$ cat src/rtl/alu_core.sv
// Registered execute-stage ALU: arithmetic, logic and shift units share operands A/B.
// opcode[4:3] picks the unit, opcode[2:0] the operation; Y/C/Z update one cycle later.
module alu_core #(
    parameter int DATA_WIDTH = 8
) (
    input  logic                  clk,
    input  logic                  reset,
    input  logic                  en,
    input  logic [DATA_WIDTH-1:0] A,
    input  logic [DATA_WIDTH-1:0] B,
    input  logic [4:0]            opcode,
    output logic [DATA_WIDTH-1:0] Y,
    output logic                  C,
    output logic                  Z
);

    localparam logic [1:0] UNIT_AU  = 2'b00;
    localparam logic [1:0] UNIT_LU  = 2'b01;
    localparam logic [1:0] UNIT_SHU = 2'b10;

    localparam logic [2:0] AU_ADD   = 3'b000;
    localparam logic [2:0] AU_SUB   = 3'b001;
    localparam logic [2:0] AU_INCA  = 3'b010;
    localparam logic [2:0] AU_DECA  = 3'b011;
    localparam logic [2:0] AU_NEGA  = 3'b100;
    localparam logic [2:0] AU_INCB  = 3'b101;
    localparam logic [2:0] AU_DECB  = 3'b110;
    localparam logic [2:0] AU_PASSA = 3'b111;

    localparam logic [1:0] LU_AND = 2'b00;
    localparam logic [1:0] LU_OR  = 2'b01;
    localparam logic [1:0] LU_XOR = 2'b10;
    localparam logic [1:0] LU_NOT = 2'b11;

    localparam logic [DATA_WIDTH-1:0] ZERO_W = {DATA_WIDTH{1'b0}};
    localparam logic [DATA_WIDTH-1:0] ONES_W = {DATA_WIDTH{1'b1}};

    function automatic logic is_zero(input logic [DATA_WIDTH-1:0] v);
        return (v == ZERO_W);
    endfunction

    logic [DATA_WIDTH-1:0] au_x_s;
    logic [DATA_WIDTH-1:0] au_y_s;
    logic                  au_cin_s;
    logic [DATA_WIDTH:0]   au_sum_s;

    logic [DATA_WIDTH-1:0] lu_y_s;
    logic [DATA_WIDTH-1:0] shu_y_s;
    logic                  shu_c_s;

    logic [DATA_WIDTH-1:0] res_y_s;
    logic                  res_c_s;
    logic                  res_z_s;

    logic [DATA_WIDTH-1:0] y_r;
    logic                  c_r;
    logic                  z_r;

    // Arithmetic operand steering: every AU op is x + y + cin on one adder.
    always_comb begin
        au_x_s   = A;
        au_y_s   = ZERO_W;
        au_cin_s = 1'b0;
        case (opcode[2:0])
            AU_ADD: begin
                au_x_s   = A;
                au_y_s   = B;
                au_cin_s = 1'b0;
            end
            AU_SUB: begin
                au_x_s   = A;
                au_y_s   = ~B;
                au_cin_s = 1'b1;
            end
            AU_INCA: begin
                au_x_s   = A;
                au_y_s   = ZERO_W;
                au_cin_s = 1'b1;
            end
            AU_DECA: begin
                au_x_s   = A;
                au_y_s   = ONES_W;
                au_cin_s = 1'b0;
            end
            AU_NEGA: begin
                au_x_s   = ~A;
                au_y_s   = ZERO_W;
                au_cin_s = 1'b1;
            end
            AU_INCB: begin
                au_x_s   = B;
                au_y_s   = ZERO_W;
                au_cin_s = 1'b1;
            end
            AU_DECB: begin
                au_x_s   = B;
                au_y_s   = ONES_W;
                au_cin_s = 1'b0;
            end
            AU_PASSA: begin
                au_x_s   = A;
                au_y_s   = ZERO_W;
                au_cin_s = 1'b0;
            end
            default: begin
                au_x_s   = A;
                au_y_s   = ZERO_W;
                au_cin_s = 1'b0;
            end
        endcase
    end

    // The extra MSB of the sum is the carry-out flag.
    assign au_sum_s = {1'b0, au_x_s} + {1'b0, au_y_s} + {ZERO_W, au_cin_s};

    // Bitwise logic unit; opcode[2] is a don't-care here.
    always_comb begin
        lu_y_s = ZERO_W;
        case (opcode[1:0])
            LU_AND:  lu_y_s = A & B;
            LU_OR:   lu_y_s = A | B;
            LU_XOR:  lu_y_s = A ^ B;
            LU_NOT:  lu_y_s = ~A;
            default: lu_y_s = ZERO_W;
        endcase
    end

    // One-bit logical shifter; the bit shifted out becomes the carry.
    always_comb begin
        shu_y_s = ZERO_W;
        shu_c_s = 1'b0;
        if (opcode[0]) begin
            shu_y_s = {1'b0, A[DATA_WIDTH-1:1]};
            shu_c_s = A[0];
        end else begin
            shu_y_s = {A[DATA_WIDTH-2:0], 1'b0};
            shu_c_s = A[DATA_WIDTH-1];
        end
    end

    // Unit select; the reserved unit yields zero, so its Z comes out as 1.
    always_comb begin
        res_y_s = ZERO_W;
        res_c_s = 1'b0;
        case (opcode[4:3])
            UNIT_AU: begin
                res_y_s = au_sum_s[DATA_WIDTH-1:0];
                res_c_s = au_sum_s[DATA_WIDTH];
            end
            UNIT_LU: begin
                res_y_s = lu_y_s;
                res_c_s = 1'b0;
            end
            UNIT_SHU: begin
                res_y_s = shu_y_s;
                res_c_s = shu_c_s;
            end
            default: begin
                res_y_s = ZERO_W;
                res_c_s = 1'b0;
            end
        endcase
    end

    assign res_z_s = is_zero(res_y_s);

    // Result/flag register: reset wins over enable, disabled cycles hold.
    always_ff @(posedge clk) begin
        if (reset) begin
            y_r <= ZERO_W;
            c_r <= 1'b0;
            z_r <= 1'b0;
        end else if (en) begin
            y_r <= res_y_s;
            c_r <= res_c_s;
            z_r <= res_z_s;
        end else begin
            y_r <= y_r;
            c_r <= c_r;
            z_r <= z_r;
        end
    end

    assign Y = y_r;
    assign C = c_r;
    assign Z = z_r;

endmodule

$ cat config.mk
export PLATFORM = asap7
export DESIGN_NAME = alu_core
export DESIGN_NICKNAME = d
export VERILOG_FILES = /design/src/rtl/alu_core.sv
export SDC_FILE = /design/constraint.sdc
export NUM_CORES = 1
export LEC_CHECK = 0
export ABC_AREA = 1
export BUFFER_PORTS_ARGS = -buffer_cell BUFx2_ASAP7_75t_R
export CORE_MARGIN = 1
export CORE_UTILIZATION = 54
export CORNER = TC
export DETAILED_ROUTE_END_ITERATION = 16
export PLACE_DENSITY = 0.75
export RECOVER_POWER = 25
export SETUP_SLACK_MARGIN = 30.0
export SLEW_MARGIN = 20
export SYNTH_ARGS = -nofsm -noshare
export SYNTH_HDL_FRONTEND = slang
export SYNTH_SLANG_ARGS = --single-unit
$ cat constraint.sdc
# times in ps, capacitances in fF
create_clock -name clk -period 1365 [get_ports clk]
set_input_delay 409.5 -clock clk [delete_from_list [all_inputs] [get_ports clk]]
set_output_delay 409.5 -clock clk [all_outputs]
set_load 2 [all_outputs]
==> results of run 1 <==
[registers in the layout, indices dropped and copies added (netlist names)]
signal	count
C	1
Y	8
Z	1
[worst max-delay path, delay by kind of cell]
kind,cells,cell delay (ps)
and+or+nand+nor,6,111
buffers and inverters,4,127
AOI/OAI and AO/OA,6,124
adders and majority gates,2,125
[worst paths after layout]
check / endpoint
min reg2reg: Y[3]
min: Y[3]
max: Z
max reg2reg: Y[5]
[layout by cell type, fill, tap and decap left out]
cell type  Yosys  layout
AND3x1         7       7
NOR2x2         7       7
OAI22x1        1       1
OA21x2        11      11
XOR2x1         2       2
AOI221x1       1       1
AO32x1         1       1
AOI22x1        3       3
AND2x2         4       4
DFFHQNx1      10      10
AOI211x1       5       5
NAND2x2        3       3
INVx3          4       4
OA211x2        6       6
OR3x1          3       3
NOR3x1         5       5
AO21x1        24      24
INVx1         52      52
INVx2          3       3
XOR2x2        11      11
FAx1           2       2
NAND3x1        3       3
NAND2x1       28      28
NOR2x1        36      36
AO22x1         6       6
BUFx2          2      36
OAI21x1       22      22
AO221x1        1       1
XNOR2x2        3       3
AND2x4         2       2
AOI21x1       28      28
[logic make-up after synthesis]
| family | Yosys count |
|---|---|
| AOI/OAI and AO/OA | 109 |
| xor gates and xnor gates | 16 |
| adders and majority gates | 2 |
| buffers and inverters | 68 |
| DFF | 10 |
| and+or+nand+nor | 98 |
[through the flow]
step / area, sq um / setup WS, ps / hold WS, ps
global route: 35.2 / 472 / 69.1
floorplan: 32.2 / 548 / 64.3
detailed placement: 35.0 / 456 / 66.7
CTS: 35.2 / 497 / 66.9
global placement: 35.0 / 471 / 66.0
finish: 35.2 / 499 / 66.5
[metal layers]
layer  part of all wire, %  global-route usage (%)  vias to the layer above  routed length [um]
M7                       0                       0                        -                   0
M6                       0                       0                        0                   0
M5                     2.4                    1.76                        0                  15
M4                     7.6                    1.90                       23                  48
M3                      51                    17.4                      129                 324
M2                      38                    19.0                     1328                 241
M1                       -                       -                     1041                   -
[layout make-up]
class                      count  area [sq um]
multi-input combinational    225          25.3
fill                         356          22.7
sequential                    10          2.92
inverter                      59          2.74
timing repair buffer          33          2.41
tap                           56          1.63
clock buffer                   3         0.219
[power by group through the flow]
stage / Combinational, mW / Sequential (mW) / Clock [mW]
floorplan: 0.0318 / 0.0101 / 0
CTS: 0.0362 / 0.00981 / 0.00512
finish: 0.0361 / 0.00980 / 0.00512
global route: 0.0379 / 0.00984 / 0.00545
detailed placement: 0.0362 / 0.0101 / 0
global placement: 0.0359 / 0.0101 / 0
==> results.json, run 1 <==
{
  "reg2reg_depth": 3,
  "post_drt_wl_per_cell_um": 1.63,
  "synth-compound-area-share_pct": 38.7,
  "yosysMostFrequentCell": "INVx1",
  "crit_type": "input pin to register",
  "core-area_sq_um": 58.0,
  "grt_pass1_vias": 2422,
  "min_path_cells": 2,
  "postCtsSetupBuffers": 0,
  "post_synth_xor_area_fraction_pct": 8.05,
  "dp_hpwl_um": 558,
  "vias": 2521,
  "root_buffer": "BUFx2",
  "vdd_drop_max_v": 0.000259,
  "worstPathMaxFanout": 12,
  "synthFlopType": "DFFHQNx1",
  "end_kind": "register",
  "reg2reg_slack_ps": 1247,
  "ys_seq_area_share_pct": 9.05,
  "row_count": 28,
  "syn-num-nets": 329,
  "cts_tree": "done",
  "place_inst": 383,
  "fin_crit_sh_pct": 63.4,
  "drc": 0,
  "seqPwrFrac_pct": 19.2,
  "crit_path_cell_trace": "BUFx2 -> INVx1 -> OAI21x1 -> NAND2x2 -> INVx3 -> AO21x1 -> AO21x1 -> FAx1 -> INVx1 -> FAx1 -> OAI21x1 -> AOI21x1 -> NAND2x1 -> NOR2x1 -> NAND2x1 -> NOR2x1 -> NAND3x1 -> AOI21x1",
  "rsz0062_at_grt": "no",
  "antenna_left": 0,
  "initial_core_util_pct": 55.6,
  "hold_start": "Y[3]",
  "worstPathRequired_ps": 1399,
  "cpMaxStageDelayCell": "FAx1",
  "hp-class": "register to register",
  "synthTopCellsByArea": "AOI21x1, NOR2x1, DFFHQNx1",
  "synth-async-reset-ratio_pct": 0,
  "power.density_nw_per_um2": 1450,
  "min_period_ps": 866,
  "synth_adder_area_share_pct": 1.27,
  "sw_frac_of_total_pct": 48.9,
  "setup_viol": 0,
  "setup-tns-final_ps": 0,
  "n_antenna_cell": 0,
  "area_growth_pct": 9.32,
  "ctsResizeCount": 0,
  "cts_buffer_depth": 2,
  "die-area_sq_um": 94.6,
  "grt-ovfl-total": 0,
  "synth_comb_area_leader": "compound AO/OA/AOI/OAI gates",
  "pwr-share-clk_pct": 10.0,
  "clock.fmax_ghz": 1.15,
  "path_clk_slew_ps": 19,
  "cts_inserted_buffers": 3,
  "cts-hold-fix-buffers": 0,
  "synth_area_sq_um": 32.2,
  "fin_nets": 358,
  "power.switching_uw": 25.0,
  "wl_um": 630,
  "die_x_um": 9.73,
  "max_cap_viol_count": 0,
  "comb_power_share_pct": 70.8,
  "synth-simple-area-share_pct": 30.6,
  "status": "finished clean",
  "gp_congestion": 0.540,
  "grt_use_total_pct": 8.35,
  "grt_max_degree": 23,
  "h-tree-depth": 1,
  "synth_top_area_share_pct": 10.1,
  "yosysWarningCount": 1,
  "power_uw": 51.1,
  "finalMaxSlewViolations": 0,
  "max_stage_delay_ps": 82,
  "grt_pass1_wl_mm": 1.06,
  "startpoint_type": "input pin",
  "synth_commonest_cells": "INVx1, NOR2x1, AOI21x1, NAND2x1, AO21x1",
  "p_int_uw": 26.1,
  "final_cell_count_no_fill": 386,
  "num_io_pins": 34,
  "drtPass1Iterations": 4,
  "max_slew_margin_pct": 74.2,
  "dieHeight_um": 9.73,
  "cellLeakagePower_nw": 24.0,
  "drive_above_1_share_pct": 27.3,
  "numClockSinks": 10,
  "final_util_pct": 60.8,
  "critPathLaunch": "opcode[1]",
  "io_buffer_count": 33,
  "syn_avg_cell_area_sq_um": 0.106,
  "vias_per_cell": 6.53,
  "worst_pin_slew_ps": 82.5,
  "yosys.area.top_type": "AOI21x1",
  "synth_seq_cells": 10,
  "clock_latency_ps": 39,
  "synth_cells": 303,
  "cp.arrival_ps": 900,
  "fin_skew_ps": 0,
  "initialDrtViolationCount": 34,
  "ys_types": 34,
  "r2r_start": "Y[5]",
  "hold_viol": 0
}
Note: power is estimated with default switching activity, not from simulation.
==> run 2, diff against run 1 <==
--- a/config.mk
+++ b/config.mk
@@ -5,13 +5,13 @@
 export SDC_FILE = /design/constraint.sdc
 export NUM_CORES = 1
 export LEC_CHECK = 0
-export ABC_AREA = 1
+export ABC_AREA = 0
 export BUFFER_PORTS_ARGS = -buffer_cell BUFx2_ASAP7_75t_R
 export CORE_MARGIN = 1
 export CORE_UTILIZATION = 54
 export CORNER = TC
 export DETAILED_ROUTE_END_ITERATION = 16
-export PLACE_DENSITY = 0.75
+export PLACE_DENSITY = 0.77
 export RECOVER_POWER = 25
 export SETUP_SLACK_MARGIN = 30.0
 export SLEW_MARGIN = 20
==> constraint.sdc (replaced) <==
# times in ps, capacitances in fF
create_clock -name clk -period 702 [get_ports clk]
set_input_delay 210.6 -clock clk [delete_from_list [all_inputs] [get_ports clk]]
set_output_delay 210.6 -clock clk [all_outputs]
set_load 2 [all_outputs]
==> run 2 against run 1 <==
Sequential share of layout area is 1.0 points lower; highest routed layer unchanged; final area is 14% higher; total power is 88% higher; sequential cell count stayed put; global-route usage is 0.62 points higher; clock power grew to 2.6 times the previous value.
==> results.json, run 2 <==
{
  "status": "finished clean",
  "grt_max_degree": 25,
  "path_clk_slew_ps": 21,
  "drc": 0,
  "synthFlopType": "DFFHQNx1",
  "h-tree-depth": 1,
  "n_antenna_cell": 0,
  "synth_commonest_cells": "AND2x2, INVx1, OA21x2",
  "end_kind": "register",
  "grt_pass1_vias": 2884,
  "seq_area_sq_um": 2.92,
  "gp_congestion": 0.591,
  "core-area_sq_um": 67.8,
  "ctsResizeCount": 0,
  "rsz0062_at_grt": "no",
  "synth_top_area_share_pct": 7.94,
  "vdd_drop_max_v": 0.000626,
  "io_buffer_count": 33,
  "dieHeight_um": 10.4,
  "vias": 3321,
  "fin_nets": 398,
  "synth_seq_cells": 10,
  "cts_buffer_depth": 2,
  "fin_crit_sh_pct": 86.7,
  "cellLeakagePower_nw": 30.7,
  "setup-tns-final_ps": 0,
  "yosysWarningCount": 1,
  "postCtsSetupBuffers": 0,
  "worstPathRequired_ps": 730,
  "yosys.area.top_type": "AND2x2",
  "row_count": 30,
  "ys_types": 39,
  "grt_pass1_wl_mm": 1.32,
  "numClockSinks": 10,
  "ys_seq_area_share_pct": 7.56,
  "cts_inserted_buffers": 3,
  "die_x_um": 10.4,
  "wl_um": 824,
  "mostFrequentLayoutCells": "BUFx2, INVx1, AND2x2",
  "max_cap_viol_count": 0,
  "hp-class": "register to register",
  "syn_avg_cell_area_sq_um": 0.106,
  "synth_adder_area_share_pct": 4.12,
  "antenna_left": 0,
  "fillCellCount": 414,
  "startpoint_type": "input pin",
  "initialDrtViolationCount": 95,
  "power.density_nw_per_um2": 2390,
  "post_synth_xor_area_fraction_pct": 2.08,
  "layout_commonest_cell": "BUFx2",
  "syn-num-nets": 391,
  "place_inst": 427,
  "worst_pin_slew_ps": 76.8,
  "finalMaxSlewViolations": 0,
  "synth_area_sq_um": 38.6,
  "area_growth_pct": 4.31,
  "worstPathMaxFanout": 17,
  "hold_viol": 0,
  "initial_core_util_pct": 56.9,
  "post_drt_wl_per_cell_um": 1.91,
  "min_period_ps": 609,
  "synth-compound-area-share_pct": 40.3,
  "dp_hpwl_um": 642,
  "grt_use_total_pct": 8.97,
  "synthTopCellsByArea": "AND2x2, DFFHQNx1, OA21x2",
  "max_slew_margin_pct": 76.0,
  "num_io_pins": 34,
  "multi_input_area_sq_um": 30.5,
  "grt-ovfl-total": 0,
  "final_cell_count_no_fill": 431,
  "clock_latency_ps": 40,
  "clock.fmax_ghz": 1.64,
  "drtPass1Iterations": 4,
  "largest_register_ffs": 8,
  "setup_viol": 0,
  "synth_comb_area_leader": "compound AO/OA/AOI/OAI gates",
  "synth-async-reset-ratio_pct": 0,
  "synth-simple-area-share_pct": 32.5,
  "cts-hold-fix-buffers": 0,
  "fin_skew_ps": 0,
  "root_buffer": "BUFx2",
  "die-area_sq_um": 109,
  "vias_per_cell": 7.71,
  "crit_type": "input pin to register",
  "cp.arrival_ps": 637,
  "synth_cells": 365,
  "drive_above_1_share_pct": 42.6,
  "cts_tree": "done"
}
[run 2: cells by family (layout without fill, tap and decap cells)]
kind of cell	Yosys count	after routing
adders and majority gates	11	11
AOI/OAI and AO/OA	126	126
xor gates and xnor gates	5	5
buffers and inverters	76	82
DFF	10	10
and+or+nand+nor	137	137
[run 2: path summary, 6_finish.rpt]
check	startpoint	end	slack (ps)	cells past startpoint
hold reg to reg	Y[0]	Y[0]	61	1
setup / recovery	opcode[0]	Z	93	15
hold / removal	Y[0]	Y[0]	61	1
setup reg to reg	Z	Z	569	3
[run 2: per-layer routing]
layer	share of wire [%]	wire length [um]	global-route usage [%]	vias to the layer above
M1	-	-	-	1310
M2	37	307	21.4	1773
M3	51	419	18.5	211
M4	9.5	78	1.32	27
M5	2.3	19	1.95	0
M6	0	0	0	0
M7	0	0	0	-
[run 2: layout make-up]
| class | instances | share of cell area [%] |
|---|---|---|
| well taps | 60 | 4.35 |
| repair buffers | 39 | 7.29 |
| flip-flops and latches | 10 | 7.25 |
| clock buffers | 4 | 0.834 |
| inverters | 39 | 4.53 |
| multi-input cells | 279 | 75.7 |
[run 2: worst max-delay path, stage by stage]
cell and delay [ps]:
BUFx2 42, INVx3 36, AND2x2 33, OA21x2 23, AO221x1 30, INVx1 14, FAx1 22, INVx1 19
FAx1 25, AOI211x1 26, OA211x2 38, OR4x1 19, AND3x1 29, AND5x1 42, AO31x2 22
[run 2: stage by stage]
stage	power, mW	cell area [sq um]	hold WS, ps	utilization (%)	setup WS, ps
after floorplan	0.0771	38.5	57.5	-	31.5
after global placement	0.0828	39.9	60.0	58.8	54.9
after detailed placement	0.0833	39.9	59.7	58.8	47.4
after CTS	0.0958	40.2	60.3	59.3	95.4
after global routing	0.0992	40.2	65.2	59.3	75.1
final	0.0961	40.2	60.7	59.3	93.4
[run 2: power breakdown]
group	total [mW]	internal (mW)	switching (mW)	leakage, nW
sequential	0.0189	0.0185	0.000488	2.26
combinational	0.0641	0.0295	0.0345	28.1
clock	0.0131	0.00696	0.00611	0.341
total	0.0961	0.0549	0.0411	30.7
==> run 3, diff against run 2 <==
--- a/config.mk
+++ b/config.mk
@@ -10,6 +10,7 @@
 export CORE_MARGIN = 1
 export CORE_UTILIZATION = 54
 export CORNER = TC
+export CTS_BUF_LIST = BUFx8_ASAP7_75t_R BUFx16f_ASAP7_75t_R
 export DETAILED_ROUTE_END_ITERATION = 16
 export PLACE_DENSITY = 0.77
 export RECOVER_POWER = 25
==> run 3 against run 2 <==
First-iteration DRC count is 4.2% lower; cell count unchanged; maximum frequency increased by 0.33%; final area increased by 0.91%; count of clock-buffer cells in the layout is the same; register-to-register slack better by 2 ps; clock skew stayed put; critical path type unchanged; largest power group unchanged.
==> results.json, run 3 (synthesis gave the netlist of run 2 again) <==
{
  "power.density_nw_per_um2": 2680,
  "setup-tns-final_ps": 0,
  "min_path_cells": 1,
  "num_io_pins": 34,
  "status": "finished clean",
  "fin_skew_ps": 0,
  "initialDrtViolationCount": 91,
  "cpMaxStageDelayCell": "BUFx2",
  "row_count": 30,
  "worstPathRequired_ps": 733,
  "crit_family": "compound AO/OA/AOI/OAI gates",
  "root_buffer": "BUFx8",
  "hold_viol": 0,
  "mostFrequentLayoutCells": "INVx1, AND2x2, BUFx2",
  "die-area_sq_um": 109,
  "dp_hpwl_um": 642,
  "max_stage_delay_ps": 42,
  "vias": 3338,
  "max_cap_viol_count": 0,
  "reg2reg_to": "Z",
  "crit_type": "input pin to register",
  "ctsResizeCount": 0,
  "r2r_start": "Z",
  "grt_pass1_wl_mm": 1.32,
  "core-area_sq_um": 67.8,
  "numClockSinks": 10,
  "largest_register_ffs": 8,
  "area_growth_pct": 5.26,
  "reg2reg_depth": 3,
  "grt_use_total_pct": 8.92,
  "finalMaxSlewViolations": 0,
  "fillCellCount": 413,
  "min_period_ps": 607,
  "die_x_um": 10.4,
  "post_drt_wl_per_cell_um": 1.90,
  "wl_um": 817,
  "cts_inserted_buffers": 3,
  "end_kind": "register",
  "critPathBufInv": 4,
  "cp.arrival_ps": 637,
  "holdPathEnd": "Y[0]",
  "fin_crit_sh_pct": 86.4,
  "antenna_left": 0,
  "reg2reg_slack_ps": 571,
  "h-tree-depth": 1,
  "initial_core_util_pct": 56.9,
  "final_util_pct": 59.8,
  "vdd_drop_max_v": 0.00117,
  "multi_input_area_sq_um": 30.5,
  "vias_per_cell": 7.74,
  "cellLeakagePower_nw": 31.3,
  "crit_path_cell_trace": "BUFx2 -> INVx3 -> AND2x2 -> OA21x2 -> AO221x1 -> INVx1 -> FAx1 -> INVx1 -> FAx1 -> AOI211x1 -> OA211x2 -> OR4x1 -> AND3x1 -> AND5x1 -> AO31x2",
  "postCtsSetupBuffers": 0,
  "io_buffer_count": 33,
  "seq_area_sq_um": 2.92,
  "clock.fmax_ghz": 1.65,
  "fin_nets": 398,
  "path_clk_slew_ps": 11,
  "hp-class": "register to register",
  "drtPass1Iterations": 4,
  "drive_above_1_share_pct": 42.6,
  "grt_pass1_vias": 2871,
  "setup_viol": 0,
  "cts_tree": "done",
  "max_slew_margin_pct": 75.7,
  "grt_max_degree": 25,
  "worst_pin_slew_ps": 77.8,
  "rsz0062_at_grt": "no",
  "n_antenna_cell": 0,
  "gp_congestion": 0.591,
  "cts_buffer_depth": 2,
  "cts-hold-fix-buffers": 0,
  "startpoint_type": "input pin",
  "grt-ovfl-total": 0,
  "drc": 0,
  "worstPathMaxFanout": 17,
  "dieHeight_um": 10.4,
  "hold_start": "Y[0]",
  "clock_latency_ps": 42
}
## run 3: cell count changes in the layout (fill, tap and decap cells not counted)
cell,before,now
BUFx2,36,33
BUFx4f,1,0
BUFx8,0,4
## run 3: how the worst max path moves through the flow
stage	startpoint	end	cells after the start
global placement	opcode[0]	Z	15
detailed placement	opcode[0]	Z	15
global route	opcode[0]	Z	15
CTS	opcode[0]	Z	15
finish	opcode[0]	Z	15
floorplan	opcode[0]	Z	18
## run 3: final cells by class
class | count | share of cell area, %
tap | 60 | 4.31
clock buffer | 4 | 1.72
timing repair buffer | 39 | 7.22
inverter | 39 | 4.49
multi-input combinational | 279 | 75.1
sequential | 10 | 7.19
## run 3: report_power, final
group	leakage [nW]	total, mW	switching [mW]	internal [mW]
Combinational	28.1	0.0641	0.0346	0.0295
Sequential	2.26	0.0192	0.000486	0.0187
Clock	0.955	0.0254	0.00627	0.0192
## run 3: per-layer routing
layer  routed length, um  global-route usage (%)
M7                     0                       0
M2                   292                    21.4
M4                    89                    1.43
M5                    16                    1.49
M3                   418                    18.5
M6                     0                       0
## run 3: stage by stage
stage | hold slack [ps] | std cells | power (mW) | setup slack (ps) | area (sq um)
2_1_floorplan | 57.5 | 365 | 0.0771 | 31.5 | 38.5
3_3_place_gp | 60.0 | 427 | 0.0828 | 54.9 | 39.9
3_5_place_dp | 59.7 | 427 | 0.0833 | 47.4 | 39.9
4_1_cts | 60.8 | 431 | 0.109 | 97.9 | 40.6
5_1_grt | 65.7 | 431 | 0.112 | 76.3 | 40.6
6_report | 61.2 | 431 | 0.109 | 95.4 | 40.6
